## src/rtl/id_ex_stage.sv

```systemverilog
// ID/EX pipeline register with load-use hazard detection, operand forwarding
// from EX/MEM and MEM/WB, and a saturating load-use stall counter.
module id_ex_stage #(
  parameter int CNT_W = 16
) (
  input  logic             clk,
  input  logic             rst,
  input  logic [31:0]      instr,
  input  logic [31:0]      pc4,
  input  logic [7:0]       ctrl,
  input  logic [31:0]      regA,
  input  logic [31:0]      regB,
  input  logic             flush,
  input  logic             mem_regWrite,
  input  logic [4:0]       mem_rd,
  input  logic [31:0]      mem_result,
  input  logic             wb_regWrite,
  input  logic [4:0]       wb_rd,
  input  logic [31:0]      wb_data,
  output logic [4:0]       rs,
  output logic [4:0]       rt,
  output logic             stall,
  output logic             ex_valid,
  output logic [7:0]       ex_ctrl,
  output logic [31:0]      ex_pc4,
  output logic [31:0]      ex_imm,
  output logic [4:0]       ex_rs,
  output logic [4:0]       ex_rt,
  output logic [4:0]       ex_rd,
  output logic [31:0]      ex_opA,
  output logic [31:0]      ex_opB,
  output logic [31:0]      ex_aluB,
  output logic [CNT_W-1:0] stall_cnt
);

  logic [31:0] ex_a_r;
  logic [31:0] ex_b_r;
  logic        hazard_s;
  logic [4:0]  dest_s;
  logic [31:0] imm_s;

  // Nearest producer wins; register 0 is hard-wired and never bypassed.
  function automatic logic [31:0] fwd(
    input logic [4:0]  idx,
    input logic [31:0] latched,
    input logic        m_we,
    input logic [4:0]  m_rd,
    input logic [31:0] m_val,
    input logic        w_we,
    input logic [4:0]  w_rd,
    input logic [31:0] w_val
  );
    logic [31:0] res;
    if (m_we && (m_rd != 5'd0) && (m_rd == idx)) begin
      res = m_val;
    end else if (w_we && (w_rd != 5'd0) && (w_rd == idx)) begin
      res = w_val;
    end else begin
      res = latched;
    end
    return res;
  endfunction

  assign rs       = instr[25:21];
  assign rt       = instr[20:16];
  assign hazard_s = ex_valid & ex_ctrl[6] & (ex_rt != 5'd0) &
                    ((ex_rt == rs) | (ex_rt == rt));
  assign stall    = hazard_s & ~flush;
  assign dest_s   = ctrl[4] ? instr[15:11] : instr[20:16];
  assign imm_s    = {{16{instr[15]}}, instr[15:0]};

  assign ex_opA  = fwd(ex_rs, ex_a_r, mem_regWrite, mem_rd, mem_result,
                       wb_regWrite, wb_rd, wb_data);
  assign ex_opB  = fwd(ex_rt, ex_b_r, mem_regWrite, mem_rd, mem_result,
                       wb_regWrite, wb_rd, wb_data);
  assign ex_aluB = ex_ctrl[3] ? ex_imm : ex_opB;

  // ID/EX register: reset, flush and load-use all collapse to an all-zero bubble.
  always_ff @(posedge clk) begin
    if (rst || flush || hazard_s) begin
      ex_valid <= 1'b0;
      ex_ctrl  <= 8'd0;
      ex_pc4   <= 32'd0;
      ex_imm   <= 32'd0;
      ex_rs    <= 5'd0;
      ex_rt    <= 5'd0;
      ex_rd    <= 5'd0;
      ex_a_r   <= 32'd0;
      ex_b_r   <= 32'd0;
    end else begin
      ex_valid <= 1'b1;
      ex_ctrl  <= ctrl;
      ex_pc4   <= pc4;
      ex_imm   <= imm_s;
      ex_rs    <= rs;
      ex_rt    <= rt;
      ex_rd    <= dest_s;
      ex_a_r   <= regA;
      ex_b_r   <= regB;
    end
  end

  // Load-use stall counter, saturating so long runs never wrap back to zero.
  always_ff @(posedge clk) begin
    if (rst) begin
      stall_cnt <= {CNT_W{1'b0}};
    end else if (stall && (stall_cnt != {CNT_W{1'b1}})) begin
      stall_cnt <= stall_cnt + {{(CNT_W-1){1'b0}}, 1'b1};
    end else begin
      stall_cnt <= stall_cnt;
    end
  end

endmodule

```

## config.mk

```make
export PLATFORM = ihp-sg13g2
export DESIGN_NAME = id_ex_stage
export DESIGN_NICKNAME = d
export VERILOG_FILES = /design/src/rtl/id_ex_stage.sv
export SDC_FILE = /design/constraint.sdc
export NUM_CORES = 1
export LEC_CHECK = 0
export BUFFER_PORTS_ARGS = -buffer_cell sg13g2_buf_2
export CAP_MARGIN = 20
export CELL_PAD_IN_SITES_DETAIL_PLACEMENT = 1
export CELL_PAD_IN_SITES_GLOBAL_PLACEMENT = 2
export CORE_ASPECT_RATIO = 0.7
export CORE_MARGIN = 22
export CORE_UTILIZATION = 32
export CTS_CLUSTER_DIAMETER = 80
export DETAILED_ROUTE_END_ITERATION = 6
export PLACE_DENSITY = 0.95
export RECOVER_POWER = 25
export SKIP_LAST_GASP = 1
export SLEW_MARGIN = 10
export SYNTH_ARGS = -nofsm -noshare
export SYNTH_HDL_FRONTEND = slang
export SYNTH_SLANG_ARGS = --single-unit
```

## constraint.sdc

```tcl
create_clock -name clk -period 2.21 [get_ports clk]
set_input_delay 0.3315 -clock clk [delete_from_list [all_inputs] [get_ports clk]]
set_output_delay 0.3315 -clock clk [all_outputs]
set_load 0.02 [all_outputs]
```

Word-level counts from Yosys, hierarchy flattened --
Cells that the tools add are included.
Cells by class: add/subtract/negate cells 1, multipliers 0, divide/modulo/power cells 0, $lt $le $gt $ge 0, eq/ne operators 7, shift operators 0, muxes and demuxes 7, bitwise gates (word level) 6, reduce and logical (&&, ||, !) cells 12
Operators by type and width (count):
- $mux 32 | 5
- $eq 5x5->1 | 6
- $add 16x1->16 const B | 1
- $ne 16x16->1 const B | 1
- $reduce_bool 5->1 | 3
- $logic_and 1x1->1 | 7
- $mux 5 | 1
- $and 1x1->1 | 4
- $logic_or 1x1->1 | 2
- $mux 1 | 1
- $not 1->1 | 1
- $or 1x1->1 | 1
Word-level totals: register bits after elaboration 152, latch bits 0, RAM bits 0, memory bits (read-only) 0, bits of input ports 215, word-level logic and storage cells 43, memories 0

Depth between registers and ports, before layout --
Gate-level depths: netlist of run 1.
depth in word-level cells 6, gate-level depth with buffers 10, gate-level depth less buffers 6

Worst setup path after synthesis of run 1 --
No wires, ideal clock.
path kind input port to output port, start input wb_rd[2], end output ex_aluB[10], data arrival time 1.432 ns, data required time 1.879 ns, setup slack 0.446 ns, cell stages on the path 8, path buffers 2, cell sequence or4_1 -> o21ai_1 -> or4_1 -> buf_4 -> buf_16 -> mux2_1 -> mux2_2 -> mux2_1
Between the ends: longest elaborated chain between the ends 6, elaborated cells between the ends (all ways) 7
Ends and longest elaborated chain:
- start: declaration | RTL line 18 | input logic [4:0] wb_rd,
- $reduce_bool 5->1 | RTL line 56 | end else if (w_we && (w_rd != 5'd0) && (w_rd == idx)) begin
- $logic_and 1x1->1 | RTL line 56
- $logic_and 1x1->1 * | RTL line 56
- $mux 32 * | RTL line 56
- $mux 32 * | RTL line 54 | if (m_we && (m_rd != 5'd0) && (m_rd == idx)) begin
- via ex_opB[10] | RTL line 31 | output logic [31:0] ex_opB,
- $mux 32 * | RTL line 76 | assign ex_aluB = ex_ctrl[3] ? ex_imm : ex_opB;
- end: declaration | RTL line 32 | output logic [31:0] ex_aluB,
Mark *: on every way through the listed nets, which the timed path passes. The rest lies on a longest branch.

Final worst setup path of run 1 --
start register ex_rt[2], end output ex_aluB[11]
Between the ends: longest elaborated chain between the ends 5, elaborated cells between the ends (all ways) 7
Ends and longest elaborated chain:
- start: declaration | RTL line 28 | output logic [4:0] ex_rt,
- start signal: assignment | RTL line 96 | ex_rt <= rt;
- $eq 5x5->1 | RTL line 56
- $logic_and 1x1->1 | RTL line 56
- $mux 32 | RTL line 56
- $mux 32 * | RTL line 54
- $mux 32 * | RTL line 76
Mark *: on every way between the ends. The rest lies on a longest branch, timed or not.

==> impl_metrics.prom, run 1 <==
# TYPE chip_impl_metric gauge
chip_impl_metric{name="num-nets-final",unit=""} 1653
chip_impl_metric{name="grt_usage",unit="%"} 9.204
chip_impl_metric{name="std_cell_rows",unit=""} 46
chip_impl_info{name="setup.worst_path.start_class",value="flip-flop"} 1
chip_impl_metric{name="cell_area_after_synthesis",unit="um2"} 14190
chip_impl_metric{name="drtAntennaViolNets",unit=""} 0
chip_impl_metric{name="cts_inserted_buffers",unit=""} 49
chip_impl_metric{name="dr.pass1.iters",unit=""} 4
chip_impl_info{name="synth_top_cells_by_area",value="sg13g2_dfrbpq_1, sg13g2_and2_1, sg13g2_mux2_1"} 1
chip_impl_metric{name="stdcell_count",unit=""} 1444
chip_impl_metric{name="place.port_buffers",unit=""} 419
chip_impl_metric{name="number_of_buffers_between_clock_root_and_the_deepest_sink",unit=""} 3
chip_impl_info{name="outcome",value="complete, but fails checks"} 1
chip_impl_metric{name="first_global_vias",unit=""} 7704
chip_impl_metric{name="gp_congestion",unit=""} 0.6312
chip_impl_metric{name="finalHoldViolCount",unit=""} 0
chip_impl_metric{name="h-tree-depth",unit=""} 5
chip_impl_metric{name="drc",unit=""} 0
chip_impl_info{name="cts.root.buffer_cell",value="sg13g2_buf_8"} 1
chip_impl_metric{name="number_of_ports_placed_on_the_die_boundary",unit=""} 426
chip_impl_metric{name="net-switching-power",unit="uW"} 1372
chip_impl_metric{name="nFillCells",unit=""} 3127
chip_impl_info{name="synth_commonest_cells",value="sg13g2_dfrbpq_1, sg13g2_and2_1, sg13g2_o21ai_1"} 1
chip_impl_metric{name="wl_metal2",unit="mm"} 25.02
chip_impl_metric{name="drt_iter0_drc",unit=""} 249
chip_impl_metric{name="metal3_length",unit="mm"} 20.88
chip_impl_metric{name="slew_headroom",unit="%"} 86.40
chip_impl_metric{name="grt_pass1_wl",unit="mm"} 65.15
chip_impl_metric{name="antenna_violations_before_repair",unit=""} 0
chip_impl_metric{name="timing.final.crit_period",unit="ns"} 2.089
chip_impl_metric{name="floorplan.die_area",unit="um2"} 65090
chip_impl_info{name="yosysMostFrequentCell",value="sg13g2_dfrbpq_1"} 1
chip_impl_metric{name="power.leakage",unit="uW"} 1.446
chip_impl_metric{name="worst_skew_pair.late_latency",unit="ns"} 0.37
chip_impl_metric{name="critPathRequiredTime",unit="ns"} 1.88
chip_impl_metric{name="final_max_slew_viol_count",unit=""} 0
chip_impl_metric{name="detailedPlacementHpwl",unit="mm"} 39.29
chip_impl_info{name="rsz0062_at_grt",value="true"} 1
chip_impl_metric{name="maxCapViolCount",unit=""} 0
chip_impl_metric{name="routed_wire_length_per_instance",unit="um"} 31.98
chip_impl_metric{name="synth.avg_cell_area",unit="um2"} 17.62
chip_impl_metric{name="cp_max_fo",unit=""} 5
chip_impl_info{name="postSynth.topFlopCell",value="sg13g2_dfrbpq_1"} 1
chip_impl_metric{name="route.vias.total",unit=""} 7126
chip_impl_metric{name="tap_cell_count",unit=""} 0
chip_impl_metric{name="yosysTopAreaCellShare",unit="%"} 52.49
chip_impl_metric{name="core_region_area",unit="um2"} 43730
chip_impl_metric{name="p_clk_share",unit="%"} 40.8
chip_impl_metric{name="post_route_cells_drive_above_1_share",unit="%"} 30.12
chip_impl_metric{name="syn_to_final_growth",unit="%"} 43.77
chip_impl_metric{name="floorplan_die_height",unit="um"} 220.2
chip_impl_metric{name="worst_clock_skew",unit="ns"} 0.007161
chip_impl_metric{name="power_per_cell_area",unit="nW/um2"} 375.9
chip_impl_metric{name="placedInstanceArea",unit="um2"} 18860
chip_impl_metric{name="max_freq",unit="MHz"} 478.8
chip_impl_metric{name="maximum_number_of_pins_on_one_net_before_global_route_repair",unit=""} 17
chip_impl_info{name="clock_tree_from_tritoncts",value="done"} 1
chip_impl_metric{name="layout.cell_area.non_filler",unit="um2"} 20400
chip_impl_info{name="synth_top_cell_by_area",value="sg13g2_dfrbpq_1"} 1
chip_impl_metric{name="clkTransAtPathRegs",unit="ns"} 0.03
chip_impl_info{name="failing_checks",value="max-fanout violations"} 1
chip_impl_metric{name="clock-sinks",unit=""} 152
chip_impl_metric{name="worst-endpoint-arrival",unit="ns"} 1.76
chip_impl_metric{name="power.internal",unit="uW"} 6293
chip_impl_metric{name="switching_share",unit="%"} 17.90
chip_impl_metric{name="grt_overflow_total",unit=""} 0
chip_impl_metric{name="combPwrFrac",unit="%"} 8.8
chip_impl_metric{name="ys_seq_elements",unit=""} 152
chip_impl_metric{name="ys.warnings.count",unit=""} 1
chip_impl_metric{name="wl_metal4",unit="um"} 269
chip_impl_metric{name="worst_slew_pin_slew",unit="ns"} 0.3410
chip_impl_metric{name="sequentialPowerShare",unit="%"} 50.3
chip_impl_metric{name="chipWidth",unit="um"} 295.7
chip_impl_info{name="endpoint_kind_of_the_worst_setup_timing_path",value="primary output"} 1
chip_impl_metric{name="yosys.cell_types.count",unit=""} 34
chip_impl_metric{name="num_antenna_cells",unit=""} 0
chip_impl_metric{name="initial_core_util",unit="%"} 32.44
chip_impl_info{name="hold_path_class",value="input pin to flip-flop"} 1
chip_impl_metric{name="syn_inst",unit=""} 805
chip_impl_metric{name="finalSetupViolCount",unit=""} 0
chip_impl_metric{name="irDropWorstVdd",unit="mV"} 4.977
chip_impl_metric{name="fanout_violations",unit=""} 1
chip_impl_metric{name="wl",unit="mm"} 46.18
chip_impl_metric{name="timing.final.crit_share",unit="%"} 94.50
chip_impl_metric{name="via_per_inst",unit=""} 4.935
chip_impl_metric{name="dp_cells",unit=""} 1378
chip_impl_metric{name="ys_seq_area_share",unit="%"} 52.49
chip_impl_info{name="worstSetupPathType",value="flip-flop to primary output"} 1
cell usage in the layout, fill, tap and decap left out, types with 43 or more instances in the layout:
master	instances
sg13g2_buf_1	157
sg13g2_tiehi	152
sg13g2_a21oi_1	51
sg13g2_dfrbpq_1	148
sg13g2_and2_1	135
sg13g2_buf_2	348
sg13g2_o21ai_1	73
sg13g2_nor2_1	51
sg13g2_mux2_1	44
sg13g2_nor2b_1	43
path summary, 6_finish.rpt:
path / slack, ns / cells past startpoint / to / start
min: 0.10 / 2 / ex_a_r[14] / regA[14]
min reg2reg: 0.34 / 2 / stall_cnt[14] / stall_cnt[14]
max reg2reg: 0.52 / 11 / ex_a_r[1] / ex_rt[4]
max: 0.12 / 9 / ex_aluB[11] / ex_rt[2]
critical path: stages (launching register included):
cell and delay, ns:
sg13g2_dfrbpq_2 0.21, sg13g2_xnor2_1 0.10, sg13g2_nand3_1 0.11, sg13g2_or4_2 0.23
sg13g2_buf_8 0.10, sg13g2_buf_2 0.10, sg13g2_mux2_1 0.13, sg13g2_mux2_2 0.17
sg13g2_mux2_1 0.13, sg13g2_buf_2 0.10
through the flow:
step | worst slack, ns | hold WS (ns) | power [uW] | setup TNS (ns) | utilization, %
2_1_floorplan | 0.4462 | 0.3401 | 4234 | 0 | -
5_1_grt | -0.003864 | 0.06648 | 7913 | -0.003864 | 46.64
3_3_place_gp | 0.09365 | 0.2984 | 4551 | 0 | 43.12
4_1_cts | 0.00008415 | 0.07086 | 7723 | 0 | 46.77
3_5_place_dp | 0.08327 | 0.3229 | 4568 | 0 | 43.12
6_report | 0.1215 | 0.1037 | 7666 | 0 | 46.64
kinds of logic after synthesis:
group / count (synthesis) / share of synthesized area [%]
XOR/XNOR: 32 / 3.274
AO/OA/AOI/OAI: 130 / 8.428
buffers and inverters: 107 / 7.929
AND/OR/NAND/NOR: 326 / 20.37
multiplexers: 57 / 7.456
flip-flops: 152 / 52.49
other: 1 / 0.05116
state kept, by name (all words and copies together), names as in the netlist:
name / cells
ex_valid: 1
ex_ctrl: 8
ex_a_r: 32
ex_rt: 5
ex_imm: 16
ex_rs: 5
ex_pc4: 32
ex_rd: 5
ex_b_r: 32
stall_cnt: 16
layout make-up:
| type | count | area (um2) | area share, % |
|---|---|---|---|
| tie | 152 | 1103 | 5.409 |
| sequential | 152 | 7454 | 36.54 |
| clock inverter | 8 | 43.55 | 0.2135 |
| multi-input combinational | 545 | 5643 | 27.67 |
| inverter | 22 | 119.8 | 0.5871 |
| clock buffer | 49 | 1504 | 7.375 |
| timing repair buffer | 516 | 4529 | 22.20 |
metal layers:
metal   global-route usage, %  up-vias  share of wire, %
Metal4                      0        5              0.58
Metal1                      -     3846                 -
Metal5                      0        -             0.024
Metal3                  14.98       57                45
Metal2                  22.72     3218                54
power by group through the flow:
stage | Clock [uW] | Combinational [uW] | Sequential, uW
floorplan | 0 | 325 | 3910
CTS | 3180 | 683 | 3860
global route | 3310 | 737 | 3860
global placement | 0 | 663 | 3890
finish | 3130 | 677 | 3860
detailed placement | 0 | 678 | 3890
what timing repair did:
item,in CTS,in global routing
setup endpoints to repair,88,65
hold buffers,0,0
pin swaps,1,7
gates resized for setup,4,14
setup buffers,2,7
(Power assumes the default switching activity.)
==> inputs of run 2 (changes only) <==
Settings changed: CORE_ASPECT_RATIO 0.7 to not set.
==> run 2 against run 1 <==
Against the previous run:
- critical path depth did not move
- the flow still finishes with violations (max-fanout violations)
- via count fell by 0.21%
- clock power barely moved
- hold slack improved by 0.0034 ns
- largest cell class unchanged
- sequential share of layout area fell by 0.17 points
- routed wire length fell by 1.8%
- fmax fell by 0.96%
- final area rose by 0.55%
- cell count rose by 0.28%
==> impl_metrics.prom, run 2 (same netlist as run 1, synthesis figures left out) <==
# TYPE chip_impl_metric gauge
chip_impl_info{name="outcome",value="complete, but fails checks"} 1
chip_impl_info{name="failing_checks",value="max-fanout violations"} 1
chip_impl_metric{name="drtAntennaViolNets",unit=""} 0
chip_impl_metric{name="max_freq",unit="MHz"} 474.2
chip_impl_metric{name="finalHoldViolCount",unit=""} 0
chip_impl_metric{name="routed_wire_length_per_instance",unit="um"} 31.32
chip_impl_metric{name="power_per_cell_area",unit="nW/um2"} 375.2
chip_impl_info{name="clock_tree_from_tritoncts",value="done"} 1
chip_impl_metric{name="grt_usage",unit="%"} 8.988
chip_impl_metric{name="worst_slew_pin_slew",unit="ns"} 0.3133
chip_impl_metric{name="fanout_violations",unit=""} 1
chip_impl_metric{name="final_max_slew_viol_count",unit=""} 0
chip_impl_metric{name="power.leakage",unit="uW"} 1.441
chip_impl_metric{name="wl_metal2",unit="mm"} 24.14
chip_impl_metric{name="design_power_total",unit="uW"} 7694
chip_impl_metric{name="timing.final.crit_period",unit="ns"} 2.109
chip_impl_metric{name="hold_ws",unit="ns"} 0.1070
chip_impl_info{name="biggestRegsByFlops",value="ex_a_r: 32 flops, ex_b_r: 32 flops, ex_pc4: 32 flops"} 1
chip_impl_metric{name="cts_inserted_buffers",unit=""} 49
chip_impl_metric{name="fin_setup_tns",unit="ns"} 0
chip_impl_metric{name="wl",unit="mm"} 45.35
chip_impl_metric{name="num_antenna_cells",unit=""} 0
chip_impl_metric{name="irDropWorstVdd",unit="mV"} 6.259
chip_impl_info{name="layout_commonest_cell",value="sg13g2_buf_2"} 1
chip_impl_info{name="setup.worst_path.start_class",value="flip-flop"} 1
chip_impl_metric{name="gp_congestion",unit=""} 0.6373
chip_impl_metric{name="post_route_cells_drive_above_1_share",unit="%"} 31.63
chip_impl_metric{name="floorplan.die_area",unit="um2"} 64800
chip_impl_metric{name="std_cell_rows",unit=""} 55
chip_impl_metric{name="place.port_buffers",unit=""} 419
chip_impl_metric{name="pre_cts_slack",unit="ns"} 0.06174
chip_impl_metric{name="dr.pass1.iters",unit=""} 4
chip_impl_metric{name="h-tree-depth",unit=""} 5
chip_impl_metric{name="maximum_number_of_pins_on_one_net_before_global_route_repair",unit=""} 17
chip_impl_metric{name="via_per_inst",unit=""} 4.911
chip_impl_metric{name="route.vias.total",unit=""} 7111
chip_impl_metric{name="core_region_area",unit="um2"} 43710
chip_impl_metric{name="timing.final.crit_share",unit="%"} 95.42
chip_impl_metric{name="num-nets-final",unit=""} 1657
chip_impl_info{name="mostFrequentLayoutCells",value="sg13g2_buf_2, sg13g2_tiehi, sg13g2_dfrbpq_1, sg13g2_buf_1, sg13g2_and2_1"} 1
chip_impl_metric{name="floorplan_die_height",unit="um"} 254.6
chip_impl_metric{name="number_of_ports_placed_on_the_die_boundary",unit=""} 426
chip_impl_metric{name="metal3_length",unit="mm"} 20.76
chip_impl_metric{name="worst_clock_skew",unit="ns"} 0.006759
chip_impl_metric{name="critPathRequiredTime",unit="ns"} 1.88
chip_impl_metric{name="tap_cell_count",unit=""} 0
chip_impl_metric{name="worst-endpoint-arrival",unit="ns"} 1.78
chip_impl_info{name="rsz0062_at_grt",value="true"} 1
chip_impl_info{name="hold_path_class",value="input pin to flip-flop"} 1
chip_impl_metric{name="number_of_buffers_between_clock_root_and_the_deepest_sink",unit=""} 3
chip_impl_info{name="cts.root.buffer_cell",value="sg13g2_buf_8"} 1
chip_impl_metric{name="clock-sinks",unit=""} 152
chip_impl_metric{name="drt_iter0_drc",unit=""} 278
chip_impl_metric{name="slew_headroom",unit="%"} 87.50
chip_impl_metric{name="initial_core_util",unit="%"} 32.46
chip_impl_metric{name="cp_max_fo",unit=""} 6
chip_impl_metric{name="maxCapViolCount",unit=""} 0
chip_impl_metric{name="finalSetupViolCount",unit=""} 0
chip_impl_metric{name="detailedPlacementHpwl",unit="mm"} 38.42
chip_impl_metric{name="drc",unit=""} 0
chip_impl_metric{name="grt_pass1_wl",unit="mm"} 63.54
chip_impl_metric{name="post-route-worst-setup-slack",unit="ns"} 0.1011
chip_impl_metric{name="syn_to_final_growth",unit="%"} 44.56
chip_impl_metric{name="antenna_violations_before_repair",unit=""} 0
chip_impl_info{name="worstSetupPathType",value="flip-flop to primary output"} 1
chip_impl_metric{name="first_global_vias",unit=""} 7641
chip_impl_metric{name="worst_skew_pair.late_latency",unit="ns"} 0.37
chip_impl_info{name="endpoint_kind_of_the_worst_setup_timing_path",value="primary output"} 1
chip_impl_metric{name="chipWidth",unit="um"} 254.6
chip_impl_metric{name="grt_overflow_total",unit=""} 0
chip_impl_metric{name="wl_metal4",unit="um"} 443
chip_impl_metric{name="clkTransAtPathRegs",unit="ns"} 0.03
## run 2: cell types whose count changed in the layout (fill, tap and decap cells not counted), sizes merged
cell  delta
buf      +4
## run 2: per-stage QoR
step | std cells | utilization, % | area (um2)
finish | 1448 | 46.92 | 20510
global route | 1448 | 46.92 | 20510
CTS | 1437 | 46.66 | 20400
detailed placement | 1378 | 43.04 | 18810
global placement | 1378 | 43.04 | 18810
floorplan | 956 | - | 15280
## run 2: path summary, 6_finish.rpt
kind | start | end | slack (ns) | depth (start not counted)
max | ex_rt[3] | ex_aluB[11] | 0.10 | 9
max reg2reg | ex_rt[2] | ex_b_r[25] | 0.51 | 10
min reg2reg | stall_cnt[14] | stall_cnt[14] | 0.31 | 2
min | pc4[14] | ex_pc4[14] | 0.11 | 2
## run 2: area by class of cell
cell class	count	area, um2
fillers	3132	23200
clock buffers	49	1504
repair buffers	520	4618
inverters	22	119.8
tie cells	152	1103
clock inverters	8	43.55
multi-input cells	545	5661
flip-flops and latches	152	7459
## run 2: critical path, stage by stage (launching register included)
cell             delay [ns]
sg13g2_dfrbpq_2        0.21
sg13g2_xnor2_1         0.10
sg13g2_nand3_1         0.10
sg13g2_or4_1           0.25
sg13g2_buf_8           0.12
sg13g2_buf_4           0.10
sg13g2_mux2_1          0.13
sg13g2_mux2_2          0.16
sg13g2_mux2_1          0.12
sg13g2_buf_2           0.11
## run 2: repair_timing
action | 4_1_cts | 5_1_grt
pin swaps | 1 | 14
resized for setup | 9 | 40
hold buffers | 0 | 0
setup buffers | 2 | 11
endpoints found under the setup margin | 60 | 67
## run 2: metal layers
layer | track usage (%) | share of wire [%]
Metal4 | 0 | 0.98
Metal5 | 0 | 0
Metal3 | 14.77 | 46
Metal2 | 21.91 | 53
## run 2: power by group
| part | total (uW) | switching, uW | internal (uW) |
|---|---|---|---|
| Combinational | 674 | 368 | 306 |
| Clock | 3160 | 1000 | 2160 |
| Sequential | 3860 | 24.7 | 3830 |
| Total | 7690 | 1390 | 6300 |
